[config.mk]
export PLATFORM = ihp-sg13g2
export DESIGN_NAME = truth_table_reader
export DESIGN_NICKNAME = d
export VERILOG_FILES = /design/src/rtl/truth_table_reader.sv
export SDC_FILE = /design/constraint.sdc
export NUM_CORES = 1
export LEC_CHECK = 0
export ABC_CLOCK_PERIOD_IN_PS = 2000
export BUFFER_PORTS_ARGS = -buffer_cell sg13g2_buf_2
export CAP_MARGIN = 10
export CORE_ASPECT_RATIO = 0.9
export CORE_UTILIZATION = 30
export DETAILED_ROUTE_END_ITERATION = 8
export GPL_TIMING_DRIVEN = 0
export HOLD_SLACK_MARGIN = 0.1
export SYNTH_ARGS = -nofsm -noshare
export SYNTH_HDL_FRONTEND = slang
export SYNTH_SLANG_ARGS = --single-unit
export TNS_END_PERCENT = 5
[constraint.sdc]
create_clock -name clk -period 2 [get_ports clk]
set_clock_uncertainty 0.2 [all_clocks]
set_input_delay 0.1 -clock clk [delete_from_list [all_inputs] [get_ports clk]]
set_output_delay 0.1 -clock clk [all_outputs]
set_load 0.01 [all_outputs]
[src/rtl/truth_table_reader.sv]
// truth_table_reader: sweeps all 128 minterms of a 7-input function, captures
// its output serially and returns the truth table and on-set count.
// Optional macro SELF_DUAL_CHECK_EN adds the self_dual output.
module truth_table_reader #(
    parameter int FN_LATENCY = 1
) (
    input  logic         clk,
    input  logic         rst,
    input  logic         start,
    output logic         busy,
    output logic [6:0]   x_out,
    input  logic         fn_in,
    output logic [127:0] tt,
    output logic [7:0]   ones_cnt,
    output logic         tt_valid,
`ifdef SELF_DUAL_CHECK_EN
    output logic         self_dual,
`endif
    input  logic         tt_ready
);

    typedef enum logic [1:0] {IDLE, SWEEP, FLUSH, DONE} state_t;

    state_t                      state_q;
    logic                        busy_q;
    logic [6:0]                  x_out_q;
    logic                        xv_q;       // x_out currently carries a swept minterm
    logic [FN_LATENCY-1:0]       vld_pipe_q;
    logic [FN_LATENCY-1:0][6:0]  tag_pipe_q;
    logic [127:0]                tt_q;
    logic [7:0]                  ones_q;
    logic                        tt_valid_q;

    logic       cap;
    logic [6:0] cap_tag;
    logic       cap_last;

    assign cap      = vld_pipe_q[FN_LATENCY-1];
    assign cap_tag  = tag_pipe_q[FN_LATENCY-1];
    assign cap_last = cap && (cap_tag == 7'd127);

`ifdef SELF_DUAL_CHECK_EN
    logic         sd_q;
    logic         sd_d;
    logic [127:0] tt_cap;

    // Self-duality of the table as it will look once the current bit lands
    always_comb begin
        tt_cap = tt_q;
        if (cap) tt_cap[cap_tag] = fn_in;
        sd_d = 1'b1;
        for (int i = 0; i < 64; i++) begin
            if (tt_cap[i] == tt_cap[127-i]) sd_d = 1'b0;
        end
    end

    assign self_dual = sd_q;
`endif

    // Sweep FSM, tag pipe and capture into the truth table
    always_ff @(posedge clk) begin
        if (rst) begin
            state_q    <= IDLE;
            busy_q     <= 1'b0;
            x_out_q    <= '0;
            xv_q       <= 1'b0;
            vld_pipe_q <= '0;
            tag_pipe_q <= '0;
            tt_q       <= '0;
            ones_q     <= '0;
            tt_valid_q <= 1'b0;
`ifdef SELF_DUAL_CHECK_EN
            sd_q       <= 1'b0;
`endif
        end else begin
            // Tags follow x_out so each fn_in sample knows which minterm it is
            vld_pipe_q[0] <= xv_q;
            tag_pipe_q[0] <= x_out_q;
            for (int k = 1; k < FN_LATENCY; k++) begin
                vld_pipe_q[k] <= vld_pipe_q[k-1];
                tag_pipe_q[k] <= tag_pipe_q[k-1];
            end

            if (cap) begin
                tt_q[cap_tag] <= fn_in;
                ones_q        <= ones_q + {7'd0, fn_in};
            end

            case (state_q)
                IDLE: begin
                    if (start) begin
                        state_q    <= SWEEP;
                        busy_q     <= 1'b1;
                        x_out_q    <= '0;
                        xv_q       <= 1'b1;
                        tt_q       <= '0;
                        ones_q     <= '0;
                        tt_valid_q <= 1'b0;
`ifdef SELF_DUAL_CHECK_EN
                        sd_q       <= 1'b0;
`endif
                    end
                end
                SWEEP: begin
                    // x_out parks at 127 once the last minterm is issued
                    if (xv_q) begin
                        if (x_out_q == 7'd127) begin
                            xv_q <= 1'b0;
                            if (FN_LATENCY > 1) state_q <= FLUSH;
                        end else begin
                            x_out_q <= x_out_q + 7'd1;
                        end
                    end
                end
                FLUSH: ;
                DONE: begin
                    if (tt_valid_q && tt_ready) begin
                        tt_valid_q <= 1'b0;
                        state_q    <= IDLE;
                        x_out_q    <= '0;
                    end
                end
                default: state_q <= IDLE;
            endcase

            // Landing the final minterm completes the table
            if (cap_last) begin
                state_q    <= DONE;
                busy_q     <= 1'b0;
                tt_valid_q <= 1'b1;
`ifdef SELF_DUAL_CHECK_EN
                sd_q       <= sd_d;
`endif
            end
        end
    end

    assign busy     = busy_q;
    assign x_out    = x_out_q;
    assign tt       = tt_q;
    assign ones_cnt = ones_q;
    assign tt_valid = tt_valid_q;

endmodule

==> flow_metrics.env <==
export IMPL_power_net_switching_mw=1.24
export IMPL_global_route_wire_length_before_repair_um=56500
export IMPL_instances_no_fill=1193
export IMPL_detail_route_wirelength_um=39000
export IMPL_hold_path_startpoint="tt[81]"
export IMPL_grt_max_degree=17
export IMPL_vias_per_cell=5.91
export IMPL_post_route_worst_setup_slack_ns=0.157
export IMPL_core_region_area_um2=45400
export IMPL_post_cts_setup_buffer_count=0
export IMPL_finalSetupViolations=0
export IMPL_dp_hpwl_um=30200
export IMPL_cp_slowest_cell="sg13g2_buf_1"
export IMPL_violations="max-fanout violations"
export IMPL_antenna_left=0
export IMPL_synth_common_cells="sg13g2_dfrbpq_1, sg13g2_o21ai_1, sg13g2_a21oi_1, sg13g2_nand3_1, sg13g2_buf_2"
export IMPL_initial_core_util=0.307
export IMPL_rsz0062_at_grt="false"
export IMPL_cts_root_buf="sg13g2_buf_8"
export IMPL_power_density_nw_per_um2=431
export IMPL_dp_worst_setup_slack_ns=0.0175
export IMPL_post_dp_cell_area_um2=16700
export IMPL_drv_fanout=1
export IMPL_pwr_share_clk=0.438
export IMPL_clk_insertion_delay_late_ns=0.38
export IMPL_worstPathArrival_ns=1.89
export IMPL_hold_slack_ns=0.104
export IMPL_mappedNetlistArea_um2=13900
export IMPL_maxSlewViolCount=0
export IMPL_power_frac_seq=0.533
export IMPL_yosys_top_cells_area="sg13g2_dfrbpq_1, sg13g2_o21ai_1, sg13g2_a21oi_1"
export IMPL_numClockSinks=155
export IMPL_critical_path_max_stage_delay_ns=0.20
export IMPL_yosys_area_top_type="sg13g2_dfrbpq_1"
export IMPL_htreeDepth=5
export IMPL_fmax_ghz=0.543
export IMPL_fp_dieArea_um2=62800
export IMPL_r2r_cells=11
export IMPL_pre_repair_dr_iteration_count=4
export IMPL_grt_remaining_overflow=0
export IMPL_die_height_um=239
export IMPL_power_internal_mw=6.67
export IMPL_run_status="complete, but fails checks"
export IMPL_critPathCaptureType="flip-flop"
export IMPL_route_metal4_wl_um=671
export IMPL_overall_fraction_of_global_route_tracks_in_use=0.0816
export IMPL_io_buffer_count=147
export IMPL_postSynth_topFlopCell="sg13g2_dfrbpq_1"
export IMPL_combPwrFrac=0.029
export IMPL_vdd_ir_drop_worst_mv=5.30
export IMPL_yosys_area_top_type_share=0.545
export IMPL_ys_warnings_count=1
export IMPL_setup_worst_path_start_class="flip-flop"
export IMPL_route_vias_total=7048
export IMPL_metal3_length_um=18700
export IMPL_tritoncts="built"
export IMPL_remaining_drc_errors=0
export IMPL_worst_slew_margin_rel=0.869
export IMPL_worst_setup_hold_path_clk_slew_ns=0.03
export IMPL_finalCoreUtilization=0.405
export IMPL_gp_congestion=0.512
export IMPL_max_cap_violations=0
export IMPL_area_growth_synth_to_final_pct=31.9
export IMPL_wirelength_metal2_um=19600
export IMPL_antenna_found_initial=0
export IMPL_diodes=0
export IMPL_numCtsBuffers=49
export IMPL_nets=1195
export IMPL_hold_viol=0
export IMPL_fp_row_count=53
export IMPL_finalSetupTns_ns=0
export IMPL_finish_instance_area_um2=18400
export IMPL_final_period_utilization=0.921
export IMPL_drt_iter0_drc=484
export IMPL_floorplan_die_width_um=262
export IMPL_synth_most_common_cell="sg13g2_dfrbpq_1"
export IMPL_total_power_mw=7.91
export IMPL_first_global_vias=7223
export IMPL_path_cells="buf_8 > nor2b_2 > and2_1 > or2_1 > buf_4 > buf_2 > buf_8 > buf_1 > buf_8 > buf_1 > a21oi_1"
export IMPL_yosys_cell_types_count=36
export IMPL_design_portCount=150
export IMPL_cp_required_ns=2.05
export IMPL_worst_hold_path_type="flip-flop to flip-flop"
export IMPL_switching_share=0.157
export IMPL_final_period_minus_worst_setup_slack_ns=1.84
export IMPL_min_path_cells=2
export IMPL_worstPathMaxFanout=8
export IMPL_critical_path_class="flip-flop to flip-flop"
export IMPL_clk_path_buf_depth=3
export IMPL_ys_seq_elements=155
export IMPL_worst_r2r_startpoint="tt_valid"
export IMPL_numPlacedInstances=1132
export IMPL_synthesis_instances=784
export IMPL_cp_common_cell="sg13g2_buf_8"
export IMPL_share_of_post_route_cells_with_drive_strength_above_1=0.270
export IMPL_power_leakage_nw=1790
export IMPL_syn_area_per_cell_um2=17.8
export IMPL_tap_cell_count=0
export IMPL_share_of_synthesized_area_occupied_by_flip_flops_and_latches=0.545
export IMPL_critPathLaunch="tt_valid"
export IMPL_routed_length_per_placed_instance_um=32.7
export IMPL_worst_slew_pin_slew_ns=0.330
## cells in the final DEF, fill, tap and decap left out, types with 2 or more instances in the layout
cell type	Yosys	final
sg13g2_buf_16	0	16
sg13g2_buf_4	14	14
sg13g2_buf_1	7	53
sg13g2_nand2b_1	7	7
sg13g2_and4_2	2	2
sg13g2_buf_8	29	62
sg13g2_dfrbpq_1	155	155
sg13g2_a21oi_1	134	134
sg13g2_buf_2	31	179
sg13g2_nor2_1	20	20
sg13g2_nand4_1	4	4
sg13g2_dlygate4sd3_1	0	7
sg13g2_nor2_2	15	15
sg13g2_xor2_1	7	7
sg13g2_a22oi_1	2	2
sg13g2_tiehi	1	155
sg13g2_or2_1	5	5
sg13g2_nor2b_1	5	5
sg13g2_o21ai_1	138	138
sg13g2_and3_1	3	3
sg13g2_nand3_1	134	134
sg13g2_nand2b_2	3	3
sg13g2_and4_1	2	2
sg13g2_nor2b_2	10	10
sg13g2_inv_1	10	15
sg13g2_nand2_1	11	11
sg13g2_nand2_2	15	15
sg13g2_and2_1	9	9
sg13g2_a21oi_2	2	2
## final cells by class
cell class / instances / area [µm²]
Timing Repair Buffer: 201 / 1790
Multi-Input combinational cell: 536 / 5050
Tie cell: 155 / 1120
Clock inverter: 5 / 27.2
Fill cell: 2859 / 27000
Sequential cell: 155 / 7590
Clock buffer: 49 / 1500
Inverter: 11 / 61.7
Buffer: 81 / 1220
## power by group through the flow
| stage | Clock, mW | Sequential, mW | Combinational (mW) |
|---|---|---|---|
| CTS | 3.49 | 4.21 | 0.222 |
| finish | 3.47 | 4.21 | 0.230 |
| floorplan | 0 | 4.25 | 0.145 |
| detailed placement | 0 | 4.25 | 0.211 |
| global route | 3.64 | 4.21 | 0.252 |
| global placement | 0 | 4.25 | 0.192 |
## worst max-delay path: cells and delay by family (launching register included)
family                 cells  cell delay, ns
AO/OA/AOI/OAI              1            0.06
buffers and inverters      7            0.99
flip-flops                 1            0.19
AND/OR/NAND/NOR            3            0.27
## logic make-up after synthesis
kind of cell,after synthesis,share of synthesized area
buffers and inverters,92,0.0919
xor gates and xnor gates,8,0.00833
and+or+nand+nor,249,0.170
AOI/OAI and AO/OA,278,0.183
DFF,155,0.545
muxes,1,0.00143
other,1,0.000521
## layer usage
| metal | vias up | track usage | part of all wire |
|---|---|---|---|
| Metal5 | - | 0 | 0.00049 |
| Metal4 | 3 | 0.000342 | 0.017 |
| Metal3 | 129 | 0.140 | 0.48 |
| Metal2 | 3363 | 0.190 | 0.50 |
| Metal1 | 3553 | - | - |
## repair_timing
action                                  CTS  global route
hold endpoints to repair                 69             0
endpoints found under the setup margin    0            16
hold buffers                              7             0
gates resized for setup                   0             1
## path summary, 6_finish.rpt
check | end | slack (ns)
hold reg to reg | tt[81] | 0.10
setup / recovery | tt[73] | 0.16
hold / removal | tt[81] | 0.10
setup reg to reg | tt[73] | 0.16
## state kept, by name, summed over array words and instances (netlist names)
register	flops
busy	1
tt_valid	1
state_q	1
cap	1
xv_q	1
tt	128
ones_cnt	8
cap_tag	7
x_out	7
Note: power is estimated with default switching activity, not from simulation.
